### src/rtl/rpsc_pkg.sv
// rtl/rpsc_pkg.sv - shared types and default constants for the RPSC fault annunciator
package rpsc_pkg;

    typedef enum logic [1:0] {
        IDLE  = 2'd0,
        NEW   = 2'd1,
        ACKED = 2'd2
    } ch_state_t;

    localparam int N_CH_DEF       = 8;
    localparam int DEB_CYC_DEF    = 16;
    localparam int FLASH_HALF_DEF = 25_000_000;

endpackage

### src/rtl/rpsc_fault_annunciator_if.sv
// rtl/rpsc_fault_annunciator_if.sv - panel-side signal bundle of the fault annunciator
interface rpsc_fault_annunciator_if #(
    parameter int N_CH = 8
);
    localparam int FO_W = (N_CH > 1) ? $clog2(N_CH) : 1;

    logic [N_CH-1:0] fault_in;
    logic            ack;
    logic            clr;
    logic            LA_Test;
    logic [N_CH-1:0] fault_latched;
    logic [N_CH-1:0] lamp;
    logic            horn;
    logic            trip_out;
    logic [FO_W-1:0] first_out;
    logic            first_valid;

    modport master (
        output fault_in, ack, clr, LA_Test,
        input  fault_latched, lamp, horn, trip_out, first_out, first_valid
    );

    modport slave (
        input  fault_in, ack, clr, LA_Test,
        output fault_latched, lamp, horn, trip_out, first_out, first_valid
    );
endinterface

### src/rtl/rpsc_debounce.sv
// rtl/rpsc_debounce.sv - 2-FF synchroniser plus stable-count debounce for one fault line
module rpsc_debounce #(
    parameter int DEB_CYC = 16
) (
    input  logic clk,
    input  logic reset,
    input  logic din,
    output logic dout
);
    localparam int CW = $clog2(DEB_CYC);

    logic          sync1;
    logic          sync2;
    logic [CW-1:0] cnt;

    // The counter only advances while the synced level disagrees with the output.
    always_ff @(posedge clk) begin
        if (reset) begin
            sync1 <= 1'b0;
            sync2 <= 1'b0;
            cnt   <= '0;
            dout  <= 1'b0;
        end else begin
            sync1 <= din;
            sync2 <= sync1;
            if (sync2 == dout) begin
                cnt <= '0;
            end else if (cnt == CW'(DEB_CYC - 1)) begin
                dout <= sync2;
                cnt  <= '0;
            end else begin
                cnt <= cnt + 1'b1;
            end
        end
    end
endmodule

### src/rtl/rpsc_fault_annunciator.sv
// rtl/rpsc_fault_annunciator.sv - per-channel fault latching, first-out, lamp flash and horn
module rpsc_fault_annunciator
    import rpsc_pkg::*;
#(
    parameter int N_CH       = N_CH_DEF,
    parameter int DEB_CYC    = DEB_CYC_DEF,
    parameter int FLASH_HALF = FLASH_HALF_DEF
) (
    input  logic                  clk,
    input  logic                  reset,
    rpsc_fault_annunciator_if.slave bus
);
    localparam int FO_W = (N_CH > 1) ? $clog2(N_CH) : 1;
    localparam int FW   = (FLASH_HALF > 1) ? $clog2(FLASH_HALF) : 1;

    ch_state_t       state     [N_CH];
    ch_state_t       state_nxt [N_CH];
    logic [N_CH-1:0] deb;
    logic [N_CH-1:0] entering;
    logic [N_CH-1:0] latched_nxt;
    logic [N_CH-1:0] lamp_c;
    logic [FO_W-1:0] low_idx;
    logic            all_idle;
    logic            ack_q, clr_q, la_q;
    logic            ack_evt, clr_evt;
    logic [FW-1:0]   flash_cnt;
    logic            phase;
    logic [N_CH-1:0] fault_latched_q;
    logic            trip_q, horn_q, first_valid_q;
    logic [FO_W-1:0] first_out_q;

    for (genvar g = 0; g < N_CH; g++) begin : g_deb
        rpsc_debounce #(.DEB_CYC(DEB_CYC)) u_deb (
            .clk   (clk),
            .reset (reset),
            .din   (bus.fault_in[g]),
            .dout  (deb[g])
        );
    end

    assign ack_evt = bus.ack & ~ack_q;
    assign clr_evt = bus.clr & ~clr_q;

    // IDLE->NEW takes priority over everything, so an ack in the entry cycle is lost.
    always_comb begin
        entering    = '0;
        latched_nxt = '0;
        lamp_c      = '0;
        low_idx     = '0;
        all_idle    = 1'b1;
        for (int i = 0; i < N_CH; i++) begin
            state_nxt[i] = state[i];
            case (state[i])
                IDLE: begin
                    if (deb[i]) begin
                        state_nxt[i] = NEW;
                        entering[i]  = 1'b1;
                    end
                end
                NEW:     if (ack_evt) state_nxt[i] = ACKED;
                ACKED:   if (clr_evt && !deb[i]) state_nxt[i] = IDLE;
                default: state_nxt[i] = IDLE;
            endcase
            latched_nxt[i] = (state_nxt[i] != IDLE);
            lamp_c[i]      = la_q | (state[i] == ACKED) | ((state[i] == NEW) & phase);
            if (state[i] != IDLE) all_idle = 1'b0;
        end
        for (int i = N_CH - 1; i >= 0; i--) begin
            if (entering[i]) low_idx = FO_W'(i);
        end
    end

    always_ff @(posedge clk) begin
        if (reset) begin
            for (int i = 0; i < N_CH; i++) state[i] <= IDLE;
            ack_q           <= 1'b0;
            clr_q           <= 1'b0;
            la_q            <= 1'b0;
            flash_cnt       <= '0;
            phase           <= 1'b1;
            fault_latched_q <= '0;
            trip_q          <= 1'b0;
            horn_q          <= 1'b0;
            first_out_q     <= '0;
            first_valid_q   <= 1'b0;
        end else begin
            for (int i = 0; i < N_CH; i++) state[i] <= state_nxt[i];
            ack_q           <= bus.ack;
            clr_q           <= bus.clr;
            la_q            <= bus.LA_Test;
            fault_latched_q <= latched_nxt;
            trip_q          <= |latched_nxt;
            if (flash_cnt == FW'(FLASH_HALF - 1)) begin
                flash_cnt <= '0;
                phase     <= ~phase;
            end else begin
                flash_cnt <= flash_cnt + 1'b1;
            end
            if (|entering)    horn_q <= 1'b1;
            else if (ack_evt) horn_q <= 1'b0;
            if (!first_valid_q && |entering) begin
                first_out_q   <= low_idx;
                first_valid_q <= 1'b1;
            end else if (first_valid_q && all_idle) begin
                first_valid_q <= 1'b0;
            end
        end
    end

    assign bus.fault_latched = fault_latched_q;
    assign bus.lamp          = lamp_c;
    assign bus.horn          = horn_q;
    assign bus.trip_out      = trip_q;
    assign bus.first_out     = first_out_q;
    assign bus.first_valid   = first_valid_q;
endmodule
### src/flat_wrapper.sv
// flat-port wrapper written by rule: the top's interface ports become plain ports
module rpsc_fault_annunciator_flat import rpsc_pkg::*;
#(
    parameter int N_CH       = N_CH_DEF,
    parameter int DEB_CYC    = DEB_CYC_DEF,
    parameter int FLASH_HALF = FLASH_HALF_DEF
)
  (clk, reset, bus_fault_in, bus_ack, bus_clr, bus_LA_Test, bus_fault_latched, bus_lamp, bus_horn, bus_trip_out, bus_first_out, bus_first_valid);
  rpsc_fault_annunciator_if #(.N_CH(N_CH)) bus_i ();
  input  logic clk;
  input  logic reset;
  input wire logic [$bits(bus_i.fault_in)-1:0] bus_fault_in;
  input wire logic [$bits(bus_i.ack)-1:0] bus_ack;
  input wire logic [$bits(bus_i.clr)-1:0] bus_clr;
  input wire logic [$bits(bus_i.LA_Test)-1:0] bus_LA_Test;
  output wire logic [$bits(bus_i.fault_latched)-1:0] bus_fault_latched;
  output wire logic [$bits(bus_i.lamp)-1:0] bus_lamp;
  output wire logic [$bits(bus_i.horn)-1:0] bus_horn;
  output wire logic [$bits(bus_i.trip_out)-1:0] bus_trip_out;
  output wire logic [$bits(bus_i.first_out)-1:0] bus_first_out;
  output wire logic [$bits(bus_i.first_valid)-1:0] bus_first_valid;
  assign bus_i.fault_in = bus_fault_in;
  assign bus_i.ack = bus_ack;
  assign bus_i.clr = bus_clr;
  assign bus_i.LA_Test = bus_LA_Test;
  assign bus_fault_latched = bus_i.fault_latched;
  assign bus_lamp = bus_i.lamp;
  assign bus_horn = bus_i.horn;
  assign bus_trip_out = bus_i.trip_out;
  assign bus_first_out = bus_i.first_out;
  assign bus_first_valid = bus_i.first_valid;
  rpsc_fault_annunciator #(.N_CH(N_CH), .DEB_CYC(DEB_CYC), .FLASH_HALF(FLASH_HALF)) u_core (.clk(clk), .reset(reset), .bus(bus_i));
endmodule
### config.mk
export PLATFORM = asap7
export DESIGN_NAME = rpsc_fault_annunciator_flat
export DESIGN_NICKNAME = d
export VERILOG_FILES = /design/src/rtl/rpsc_pkg.sv /design/src/rtl/rpsc_fault_annunciator_if.sv /design/src/rtl/rpsc_debounce.sv /design/src/rtl/rpsc_fault_annunciator.sv /design/src/flat_wrapper.sv
export SDC_FILE = /design/constraint.sdc
export NUM_CORES = 1
export LEC_CHECK = 0
export BUFFER_PORTS_ARGS = -buffer_cell BUFx4_ASAP7_75t_R
export CORE_AREA = 2.5 2.5 14.1 14.3
export CORNER = BC
export CTS_CLUSTER_SIZE = 30
export DETAILED_ROUTE_END_ITERATION = 12
export DIE_AREA = 0 0 16.6 16.8
export PLACE_DENSITY = 0.84
export SLEW_MARGIN = 15
export SYNTH_ARGS = -nofsm -noshare
export SYNTH_HDL_FRONTEND = slang
export SYNTH_HIERARCHICAL = 1
export SYNTH_MINIMUM_KEEP_SIZE = 0
export SYNTH_SLANG_ARGS = --single-unit
### constraint.sdc
# times in ps, capacitances in fF
create_clock -name clk -period 250 [get_ports clk]
set_clock_uncertainty 5 [all_clocks]
set_input_delay 12.5 -clock clk [delete_from_list [all_inputs] [get_ports clk]]
set_output_delay 12.5 -clock clk [all_outputs]
set_load 3 [all_outputs]
Word level (Yosys, flattened, before mapping)
Memory sizes are Yosys's and may differ from the RTL's.
Cells that the tools add are included.

operators by class
  add/sub/neg operators = 9
  eq/ne operators = 33
  multiplexer cells = 79
  bitwise gates (word level) = 45
  reduce and logical (&&, ||, !) cells = 64

operator list
  operator                                                         count
  2-bit 2-to-1 mux                                                 32
  2-bit case mux with 3 select lines                               8
  2-bit nonzero test                                               18
  4-bit by 1-bit adder with 4-bit output, second input constant    8
  4-bit == test, second input constant                             8
  1-bit 2-to-1 mux                                                 31
  25-bit by 1-bit adder with 25-bit output, second input constant  1
  25-bit == test, second input constant                            1
  3-bit 2-to-1 mux                                                 8
  1-bit bitwise OR                                                 24
  3-bit OR reduction                                               8
  2-bit by 1-bit == test with 1-bit output, second input constant  8
  2-bit == test, second input constant                             8
  2-bit zero test                                                  8
  2-bit AND reduction                                              8
  8-bit OR reduction                                               2
  1-bit NOT                                                        11
  1-bit bitwise AND                                                10
  1-bit logical AND                                                10
  1-bit zero test                                                  9
  1-bit == test                                                    8
  2-bit OR reduction                                               1

word-level totals
  bits in registers = 99
  bits in writable memories = 16
  input bits = 13
  output and inout bits = 22
  word-level logic and storage cells = 273
  memories kept = 1

memory list
  memory        depth  bits a word  read ports  clocked after Yosys merged registers in  write ports  RTL line                      RTL
  u_core.state  8      2            8           0                                        8            rpsc_fault_annunciator.sv:16  ch_state_t state [N_CH];

Depth between registers and ports, before layout
Gate-level depths: netlist of the first run.

  depth in word-level cells = 12
  depth in mapped cells = 7
  mapped depth without buffers = 6

Cells and area by module
Netlist of the first run, hierarchy kept.

by module, submodules not included
  module                  instances  cells each  area an instance (um2)  sequential area each (um2)
  rpsc_fault_annunciator  1          334         42.078                  17.204
  rpsc_debounce           8          25          3.718                   2.041

Worst setup path after synthesis of the first run
OpenSTA, ideal clock, no wires.

  kind = reg-to-reg
  start = register u_core.flash_cnt[0]
  end = register u_core.flash_cnt[18]
  library setup time = 15.2 ps
  arrival = 198.2 ps
  data required time = 229.8 ps
  setup slack = 31.6 ps
  cell stages (with the launch flop) = 8
  buffers on the path = 2
  period minus slack after synthesis = 218.4 ps
  path through = DFFHQNx1 > OR5x1 > BUFx6f > OR3x2 > BUFx6f > OR4x1 > NAND2x1 > AND3x2

between the ends
  word-level cells in the longest chain between the ends = 2
  elaborated cells on any way between the ends = 3
  those cells by class = 1 x add/sub; 1 x eq/ne; 1 x reduce/logical

ends and longest elaborated chain
  element                                                                           RTL line                      RTL
  start, declared                                                                   rpsc_fault_annunciator.sv:26  logic [FW-1:0] flash_cnt;
  start signal, assigned                                                            rpsc_fault_annunciator.sv:97  flash_cnt <= flash_cnt + 1'b1;
  branches (longest 2 deep; another with 25-bit by 1-bit adder with 25-bit output)  n/a

Several ways; the timed one is not identified.
A chain may end at the register's enable or synchronous reset.

==> run_results.csv, run 1 <==
group,metric,value,unit
grt,grt_usage,5.82,%
sta,tightest_slew,105,ps
floorplanning,die_area,279,sq um
worst_hold_path,worstHoldStart,"bus_clr",
cts,cts_buffer_depth,2,
worst_hold_path,worstHoldPathType,"primary input to flip-flop",
final_layout,drive_gt1_share,36.2,%
critical_path,critPathKind,"flip-flop to output pin",
logic_synthesis,ys_ff_latch,115,
critical_path,crit_path_start_kind,"flip-flop",
sta,rsz0062_at_grt,"no",
critical_path,cp_cell_sequence,"INVx1 -> OR3x1 -> OA211x2 -> INVx1 -> BUFx4",
floorplanning,fp-row-count,42,
drt,vias,4866,
logic_synthesis,ys_seq_area_share,46.7,%
logic_synthesis,netlist_area,71.8,sq um
logic_synthesis,syn_nets,547,
critical_path,crit_required,233,ps
grt,grt.overflow.total,0,
critical_path,critPathCapture,"bus_lamp[4]",
placed_design,place_hpwl,900,um
sta,min_period,227,ps
placed_design,io_buffer_count,34,
critical_path,crit_fanout,10,
logic_synthesis,ys_warn_count,41,
cts,clk_latency,62,ps
logic_synthesis,synthCells,534,
critical_path,cp-end-kind,"output pin",
critical_path,max_stage_delay,60,ps
sta,hold_violations,0,
power,ir_drop,0.0117,V
cts,clk_pin_slew,11,ps
final_layout,diodes,0,
sta,setup_viol_count_final,0,
final_layout,final_cell_area,87.3,sq um
cts,cts_sinks,115,
logic_synthesis,avgSynthCellArea,0.134,sq um
critical_path,crit_top_cell,"INVx1",
grt,grt_max_degree,21,
sta,final.setup.worst_slack,23.4,ps
floorplanning,die_x,16.6,um
placed_design,place_congestion,0.578,
drt,drc,0,
outcome,status,"finished clean",
job,drv_cap,0,
floorplanning,dieHeight,16.8,um
cts,cts_max_level,4,
drt,wire_per_inst,1.80,um
floorplanning,start_util,54.8,%
sta,setup-tns-final,0,ps
placed_design,placed_area,77.0,sq um
power,power_density,20800,mW/mm^2
logic_synthesis,async_flop_share,0,%
logic_synthesis,ys.flop_type,"DFFHQNx1",
floorplanning,ios,35,
cts,numCtsBuffers,17,
critical_path,r2r-start,"u_core/flash_cnt[1]$_SDFF_PP0_",
grt,grt_use_m2,11.9,%
critical_path,r2r-end,"u_core/flash_cnt[21]$_SDFF_PP0_",
sta,slew_headroom,67.3,%
drt,vias_per_cell,6.74,
drt,antenna_left,0,
grt,grt_pass1_wl,2160,um
power,p_leak,58.5,nW
drt,wirelength,1300,um
sta,fin_crit_sh,90.7,%
final_layout,nets,638,
drt,initialDrtViolationCount,151,
placed_design,place_ws,27.3,ps
sta,fmax,4410,MHz
grt,grt_pass1_vias,4703,
cts,clockRootBuffer,"BUFx4",
final_layout,syn_to_final_growth,21.5,%
critical_path,arrival,209,ps
grt,use_m4,2.62,%
drt,dr.pass1.iters,4,
sta,maxSlewViolCount,0,
floorplanning,coreArea,131,sq um
critical_path,ff2ff_path_depth,5,
critical_path,startpoint,"u_core/state[1][1]$_SDFF_PP0_",
logic_synthesis,synth_cell_types,34,
grt,gr-usage-m3,12.3,%
cts,tritoncts,"built",
critical_path,reg2reg_setup_slack,30,ps
critical_path,crit_slowest_cell,"DFFHQNx1",
grt,busiest_layer,"M3",
-- worst max-delay path, delay by kind of cell, from the launching register on --
| family | cells | cell delay (ps) |
|---|---|---|
| DFF | 1 | 60 |
| AOI/OAI and AO/OA | 1 | 27 |
| and+or+nand+nor | 1 | 21 |
| buffers and inverters | 3 | 39 |
-- synthesized netlist by cell type, types with 3 or more instances --
library cell    n  area share [%]
NAND2x1        41             5.0
DFFHQNx1      115              47
AO33x2          5             1.0
AND4x1          3            0.43
NOR2x1         17             2.1
OAI21x1        16             2.6
OA211x2        26             4.2
OR3x1          28             3.4
XOR2x2         13             2.9
INVx1          72             4.4
OR4x1          18             2.6
BUFx2          13             1.3
OR2x2          12             1.5
OA21x2         13             1.8
AND2x2         32             3.9
AND5x1          4            0.65
AOI21x1         3            0.49
XOR2x1          8             1.9
AO21x1         10             1.2
AND3x1         65             7.9
-- state kept, by name (all words and copies together), names as in the netlist --
| name | count |
|---|---|
| u_core/g_deb.u_deb/cnt | 32 |
| u_core/flash_cnt | 25 |
| u_core/state | 16 |
| u_core/bus.fault_latched | 8 |
| u_core/g_deb.u_deb/dout | 8 |
| u_core/g_deb.u_deb/sync1 | 8 |
| u_core/g_deb.u_deb/sync2 | 8 |
| u_core/bus.first_out | 3 |
| u_core/ack_q | 1 |
| u_core/bus.first_valid | 1 |
| u_core/bus.horn | 1 |
| u_core/bus.trip_out | 1 |
| u_core/clr_q | 1 |
| u_core/la_q | 1 |
| u_core/phase | 1 |
-- final cells by class --
type / instances / area [sq um]
Fill cell: 623 / 43.8
Multi-Input combinational cell: 332 / 33.9
Sequential cell: 115 / 33.5
Timing Repair Buffer: 87 / 7.42
Clock buffer: 24 / 5.82
Inverter: 72 / 3.15
Tap cell: 84 / 2.45
Clock inverter: 8 / 1.01
-- cell families after synthesis --
kind of cell    count (synthesis)  synth area share [%]
buf+inv                        87                  6.11
simple gates                  228                  28.7
flops                         115                  46.7
compound gates                 82                  13.4
xor+xnor                       22                  5.08
-- how the worst min path moves through the flow --
stage | end | slack [ps] | cells past startpoint
3_5_place_dp | u_core/g_deb[0].u_deb/sync1$_SDFF_PP0_ | 27 | 2
5_1_grt | u_core/ack_q$_SDFF_PP0_ | 1 | 5
3_3_place_gp | u_core/g_deb[6].u_deb/sync1$_SDFF_PP0_ | 27 | 2
6_report | u_core/clr_q$_SDFF_PP0_ | 3 | 5
4_1_cts | u_core/clr_q$_SDFF_PP0_ | 3 | 5
2_1_floorplan | u_core/g_deb[0].u_deb/sync2$_SDFF_PP0_ | 3 | 1
-- layer usage --
metal / vias to the layer above / wire length [um]
M5: 0 / 22
M7: - / 0
M6: 0 / 0
M4: 33 / 119
M1: 1986 / -
M3: 248 / 663
M2: 2599 / 490
-- cells in the final DEF (no fill, tap or decap), types with 12 or more instances in the layout --
cell type  count
NOR2x1        17
OA21x2        13
NAND2x1       41
OR4x1         18
OR2x2         12
XOR2x2        13
BUFx2         47
DFFHQNx1     115
INVx1         72
OAI21x1       16
OR3x1         28
OA211x2       26
AND3x1        65
AND2x2        32
BUFx4         35
BUFx10        16
-- power by group --
group          internal [mW]  switching [mW]
sequential             0.703         0.00841
combinational         0.0406          0.0324
clock                  0.694           0.334
total                   1.44           0.375
-- metrics by stage --
step	util [%]	std cells	hold slack [ps]	power, mW
4_1_cts	66.6	722	2.60	1.82
6_report	66.6	722	3.49	1.81
2_1_floorplan	-	534	2.71	0.769
5_1_grt	66.6	722	1.45	1.85
3_3_place_gp	58.8	643	27.2	0.788
3_5_place_dp	58.8	643	27.3	0.789
-- what timing repair did --
item,CTS,global route
endpoints found under the hold margin,47,0
gates resized for setup,0,0
hold buffers,47,0
setup buffers,0,0
Note: power is estimated with default switching activity, not from simulation.
==> run 2, diff against run 1 <==
- RECOVER_POWER: unset -> 50
==> run_results.csv, run 2 (synthesis gave the netlist of run 1 again) <==
group,metric,value,unit
cts,clk_latency,62,ps
grt,grt_max_degree,21,
sta,hold_ws,3.51,ps
floorplanning,ios,35,
final_layout,fin_cells,722,
drt,wl_m3,664,um
cts,postCtsHoldBufs,47,
job,drv_cap,0,
drt,wire_per_inst,1.80,um
final_layout,nets,638,
sta,hold_violations,0,
power,power_density,20800,mW/mm^2
sta,setup-tns-final,0,ps
critical_path,reg2reg_setup_slack,30,ps
sta,slew_headroom,67.9,%
critical_path,crit_path_start_kind,"flip-flop",
final_layout,layout_common_cells,"DFFHQNx1 (115), INVx1 (72), AND3x1 (65)",
power,intPower,1.44,mW
drt,route.m4.wl,118,um
critical_path,crit_fanout,10,
drt,initialDrtViolationCount,151,
cts,cts_sinks,115,
critical_path,arrival,209,ps
final_layout,diodes,0,
placed_design,io_buffer_count,34,
power,ir_drop,0.0117,V
cts,post_cts_resized,0,
worst_hold_path,worstHoldPathType,"primary input to flip-flop",
drt,drc,0,
final_layout,layout_commonest_cell,"DFFHQNx1",
power,p_total,1.81,mW
sta,tightest_slew,103,ps
floorplanning,start_util,54.8,%
power,p_leak,58.4,nW
critical_path,crit_required,233,ps
floorplanning,coreArea,131,sq um
drt,vias,4859,
critical_path,r2r-start,"u_core/flash_cnt[1]$_SDFF_PP0_",
sta,fmax,4410,MHz
cts,cts_buffer_depth,2,
floorplanning,dieHeight,16.8,um
final_layout,largest_register_ff_count,32,
final_layout,multi_input_area,33.9,sq um
floorplanning,fp-row-count,42,
critical_path,cp-end-kind,"output pin",
critical_path,r2r-end,"u_core/flash_cnt[21]$_SDFF_PP0_",
placed_design,placed_area,77.0,sq um
grt,grt.overflow.total,0,
sta,rsz0062_at_grt,"no",
power,power.switching,0.375,mW
sta,maxSlewViolCount,0,
cts,postCtsSetupBuffers,0,
worst_hold_path,min_path_cells,5,
placed_design,place_ws,27.3,ps
cts,numCtsBuffers,17,
worst_hold_path,worstHoldStart,"bus_clr",
power,p_comb_share,4.0,%
placed_design,dp.cells,643,
sta,min_period,227,ps
grt,grt_pass1_wl,2160,um
final_layout,top_regs,"u_core/g_deb.u_deb/cnt (32), u_core/flash_cnt (25), u_core/state (16)",
drt,wirelength,1300,um
grt,gr-usage-m3,12.3,%
final_layout,drive_gt1_share,36.2,%
power,switching_share,20.7,%
power,seq_power_share,39.3,%
final_layout,regArea,33.5,sq um
cts,cts_max_level,4,
final_layout,final_cell_area,87.2,sq um
worst_hold_path,min_to,"u_core/clr_q$_SDFF_PP0_",
grt,busiest_layer,"M3",
cts,clk_pin_slew,11,ps
grt,grt_usage,5.82,%
drt,dr.pass1.iters,4,
grt,use_m4,2.62,%
drt,antenna_left,0,
sta,setup_viol_count_final,0,
critical_path,ff2ff_path_depth,5,
cts,clockRootBuffer,"BUFx4",
final_layout,fillCellCount,623,
floorplanning,die_area,279,sq um
floorplanning,die_x,16.6,um
cts,tritoncts,"built",
grt,grt_use_m2,11.9,%
drt,vias_per_cell,6.73,
placed_design,place_hpwl,900,um
outcome,status,"finished clean",
placed_design,place_congestion,0.578,
sta,fin_crit_sh,90.7,%
final_layout,syn_to_final_growth,21.5,%
final_layout,final_util,66.6,%
power,power_frac_clock,56.7,%
drt,m2_length,490,um
grt,grt_pass1_vias,4703,
final_layout,regMostFlops,"u_core/g_deb.u_deb/cnt",
sta,final.setup.worst_slack,23.4,ps
critical_path,critPathKind,"flip-flop to output pin",
## run 2: cell types whose count changed in the layout (fill, tap and decap cells not counted)
cell | before | now
BUFx3 | 6 | 3
BUFx2 | 47 | 50
## run 2: worst max-delay path by stage
| stage | endpoint | startpoint | cells after the start | slack (ps) |
|---|---|---|---|---|
| after floorplan | u_core/flash_cnt[18]$_SDFF_PP0_ | u_core/flash_cnt[0]$_SDFF_PP0_ | 7 | 32 |
| after global placement | u_core/flash_cnt[21]$_SDFF_PP0_ | u_core/flash_cnt[1]$_SDFF_PP0_ | 5 | 30 |
| after detailed placement | u_core/flash_cnt[21]$_SDFF_PP0_ | u_core/flash_cnt[1]$_SDFF_PP0_ | 5 | 27 |
| after CTS | bus_lamp[0] | u_core/phase$_SDFFE_PP1P_ | 4 | 21 |
| after global routing | bus_lamp[4] | u_core/state[1][1]$_SDFF_PP0_ | 5 | 13 |
| final | bus_lamp[4] | u_core/state[1][1]$_SDFF_PP0_ | 5 | 23 |
## run 2: final cells by class
| class | instances | share of cell area (%) |
|---|---|---|
| tap | 84 | 2.81 |
| inverter | 72 | 3.61 |
| clock inverter | 8 | 1.15 |
| clock buffer | 24 | 6.67 |
| timing repair buffer | 87 | 8.46 |
| sequential | 115 | 38.4 |
| multi-input combinational | 332 | 38.9 |
## run 2: worst max-delay path, cell delays in order (launching register included)
cell and delay [ps]:
DFFHQNx1 60, INVx1 14, OR3x1 21, OA211x2 27, INVx1 6, BUFx4 19
## run 2: layer usage
| metal | part of all wire (%) | vias to the layer above |
|---|---|---|
| M7 | 0 | - |
| M6 | 0 | 0 |
| M5 | 1.7 | 0 |
| M4 | 9.1 | 31 |
| M3 | 51 | 241 |
| M2 | 38 | 2601 |
| M1 | - | 1986 |
## run 2: power groups by stage
stage	Clock (mW)	Combinational, mW	Sequential [mW]
5_1_grt	1.06	0.0761	0.711
6_report	1.03	0.0725	0.711
3_5_place_dp	0	0.0570	0.732
3_3_place_gp	0	0.0566	0.732
2_1_floorplan	0	0.0378	0.731
4_1_cts	1.03	0.0729	0.712
==> run 3, diff against run 2 <==
- ABC_AREA: unset -> 1
- CORE_AREA: 2.5 2.5 14.1 14.3 -> 2.5 2.5 14.9 15.1
- CTS_BUF_LIST: unset -> BUFx4_ASAP7_75t_R
- DIE_AREA: 0 0 16.6 16.8 -> 0 0 17.4 17.6
==> run_results.csv, run 3 <==
group,metric,value,unit
sta,rsz0062_at_grt,"no",
logic_synthesis,synthTopCellsByCount,"DFFHQNx1 (115), INVx1 (104), NOR2x1 (94)",
logic_synthesis,netlist.top_cell.by_area,"DFFHQNx1",
final_layout,nets,736,
logic_synthesis,synth_cell_types,29,
power,ir_drop,0.00445,V
logic_synthesis,synth_most_common_cell,"DFFHQNx1",
power,intPower,0.925,mW
cts,postCtsSetupBuffers,0,
final_layout,largest_register_ff_count,32,
worst_hold_path,min_path_cells,5,
floorplanning,dieHeight,17.6,um
floorplanning,die_area,306,sq um
critical_path,crit_required,291,ps
drt,wire_per_inst,1.54,um
critical_path,crit_buf_inv,0,
outcome,status,"finished clean",
power,p_leak,57.2,nW
drt,wirelength,1280,um
worst_hold_path,min_to,"u_core/g_deb[2].u_deb/sync1$_SDFF_PP0_",
drt,dr.pass1.iters,3,
grt,grt_pass1_vias,4954,
critical_path,cp_top_family,"simple AND/OR/NAND/NOR gates",
floorplanning,start_util,55.1,%
sta,tightest_slew,141,ps
grt,grt_pass1_wl,2140,um
cts,clockRootBuffer,"BUFx4",
sta,setup_viol_count_final,0,
critical_path,cp-end-kind,"flip-flop",
grt,grt_max_degree,26,
power,p_total,1.26,mW
grt,gr-usage-m3,11.1,%
logic_synthesis,ys_seq_area_share,40.7,%
logic_synthesis,netlist_area,82.4,sq um
grt,use_m4,2.02,%
critical_path,crit_fanout,5,
critical_path,r2r-start,"u_core/flash_cnt[0]$_SDFF_PP0_",
cts,cts_sinks,115,
worst_hold_path,worstHoldPathType,"primary input to flip-flop",
grt,grt_usage,5.33,%
placed_design,place_congestion,0.550,
floorplanning,ios,35,
worst_hold_path,worstHoldStart,"bus_fault_in[2]",
logic_synthesis,ys_ff_latch,115,
power,p_comb_share,6.0,%
placed_design,place_hpwl,980,um
cts,numCtsBuffers,17,
final_layout,fillCellCount,733,
final_layout,drive_gt1_share,28.7,%
job,drv_cap,0,
final_layout,layout_commonest_cell,"DFFHQNx1",
critical_path,cp_cell_sequence,"NOR2x2 -> NAND2x2 -> NOR2x2 -> NAND3x2 -> NOR2x1 -> NAND2x1 -> XOR2x2 -> NOR2x1",
grt,grt_use_m2,10.9,%
cts,cts_max_level,4,
sta,setup-tns-final,0,ps
logic_synthesis,async_flop_share,0,%
logic_synthesis,ys.flop_type,"DFFHQNx1",
power,power_density,13500,mW/mm^2
placed_design,io_buffer_count,34,
critical_path,crit_slowest_cell,"DFFHQNx1",
cts,clk_pin_slew,16,ps
floorplanning,coreArea,150,sq um
critical_path,r2r-end,"u_core/flash_cnt[17]$_SDFF_PP0_",
floorplanning,die_x,17.4,um
final_layout,regMostFlops,"u_core/g_deb.u_deb/cnt",
sta,hold_violations,0,
critical_path,cp.depth,8,
power,seq_power_share,56.2,%
cts,post_cts_resized,0,
cts,tritoncts,"built",
drt,drc,0,
drt,initialDrtViolationCount,68,
final_layout,top_regs,"u_core/g_deb.u_deb/cnt (32), u_core/flash_cnt (25), u_core/state (16)",
critical_path,ff2ff_path_depth,8,
final_layout,layout_common_cells,"DFFHQNx1 (115), INVx1 (105), NOR2x1 (96)",
sta,maxSlewViolCount,0,
final_layout,fin_cells,826,
final_layout,regArea,33.5,sq um
logic_synthesis,avgSynthCellArea,0.130,sq um
final_layout,syn_to_final_growth,12.9,%
logic_synthesis,synth_top_area_share,40.7,%
drt,vias,4943,
cts,cts_buffer_depth,2,
logic_synthesis,synthCells,635,
final_layout,multi_input_area,42.2,sq um
power,power_frac_clock,37.8,%
sta,min_period,206,ps
power,switching_share,26.5,%
final_layout,final_util,62.2,%
power,power.switching,0.333,mW
placed_design,dp.cells,758,
grt,busiest_layer,"M3",
logic_synthesis,ys_warn_count,41,
final_layout,diodes,0,
sta,slew_headroom,56.0,%
cts,clk_latency,54,ps
critical_path,max_stage_delay,53,ps
drt,vias_per_cell,5.98,
sta,fmax,4850,MHz
grt,grt.overflow.total,0,
sta,fin_crit_sh,82.4,%
logic_synthesis,syn_nets,648,
critical_path,arrival,247,ps
logic_synthesis,synth_area_leaders,"DFFHQNx1 (41%), NOR2x1 (10%), NAND2x1 (6.9%)",
critical_path,reg2reg_setup_slack,44,ps
drt,antenna_left,0,
floorplanning,fp-row-count,45,
critical_path,critPathKind,"flip-flop to flip-flop",
critical_path,crit_path_start_kind,"flip-flop",
run 3: changes by cell type after synthesis, moves of 12 or more:
cell     delta
NOR2x1     +77
AND3x1     -48
AOI21x1    +32
INVx1      +32
OR3x1      -28
OA211x2    -26
NAND2x1    +24
AO21x1     +19
NOR2x2     +19
NOR3x1     +17
OR4x1      -13
AND2x4     +12
OA21x2     -12
OR2x2      -12
run 3: worst reg2reg max path, stage by stage, from the launching register on:
cell	delay [ps]
DFFHQNx1	53
NOR2x2	19
NAND2x2	19
NOR2x2	20
NAND3x2	23
NOR2x1	17
NAND2x1	14
XOR2x2	22
NOR2x1	7
run 3: timing repair:
action / in CTS / in global routing
endpoints found under the setup margin: 0 / 0
endpoints found under the hold margin: 27 / 0
hold buffers: 36 / 0
run 3: cells by family after synthesis:
kind of cell	after synthesis	share of synthesized area [%]
buf+inv	120	7.17
flops	115	40.7
xor+xnor	23	4.48
compound gates	86	11.1
simple gates	291	36.5
run 3: per-layer routing:
metal | vias to the layer above | routed length, um | part of all wire [%]
M4 | 33 | 91 | 7.1
M5 | 0 | 32 | 2.5
M6 | 0 | 0 | 0
M1 | 2124 | - | -
M2 | 2612 | 505 | 40
M7 | - | 0 | 0
M3 | 174 | 646 | 51
run 3: worst max path at each step:
| stage | end | from | slack (ps) |
|---|---|---|---|
| floorplan | u_core/flash_cnt[14]$_SDFF_PP0_ | u_core/flash_cnt[0]$_SDFF_PP0_ | 50 |
| finish | u_core/flash_cnt[17]$_SDFF_PP0_ | u_core/flash_cnt[0]$_SDFF_PP0_ | 44 |
| global route | u_core/flash_cnt[17]$_SDFF_PP0_ | u_core/flash_cnt[0]$_SDFF_PP0_ | 39 |
| global placement | u_core/flash_cnt[17]$_SDFF_PP0_ | u_core/flash_cnt[0]$_SDFF_PP0_ | 47 |
| detailed placement | u_core/flash_cnt[17]$_SDFF_PP0_ | u_core/flash_cnt[0]$_SDFF_PP0_ | 42 |
| CTS | u_core/flash_cnt[17]$_SDFF_PP0_ | u_core/flash_cnt[0]$_SDFF_PP0_ | 45 |
run 3: area by class of cell:
cell class	instances	area share, %
multi-input combinational	400	45.4
sequential	115	36.0
timing repair buffer	75	6.97
inverter	114	5.74
tap	90	2.82
clock buffer	17	1.86
clock inverter	15	1.21
run 3: stage by stage:
stage	setup WS, ps	area, sq um	hold slack (ps)
6_report	43.9	93.0	4.47
5_1_grt	39.4	93.0	1.50
4_1_cts	45.2	93.9	2.70
3_5_place_dp	42.4	88.4	27.2
3_3_place_gp	47.2	88.4	27.1
2_1_floorplan	50.3	82.4	2.71
run 3: power by group through the flow:
stage	sequential (mW)	clock (mW)	combinational, mW
floorplan	0.730	0	0.0452
global placement	0.731	0	0.0634
detailed placement	0.732	0	0.0641
CTS	0.707	0.481	0.0766
global route	0.707	0.504	0.0787
finish	0.707	0.476	0.0751
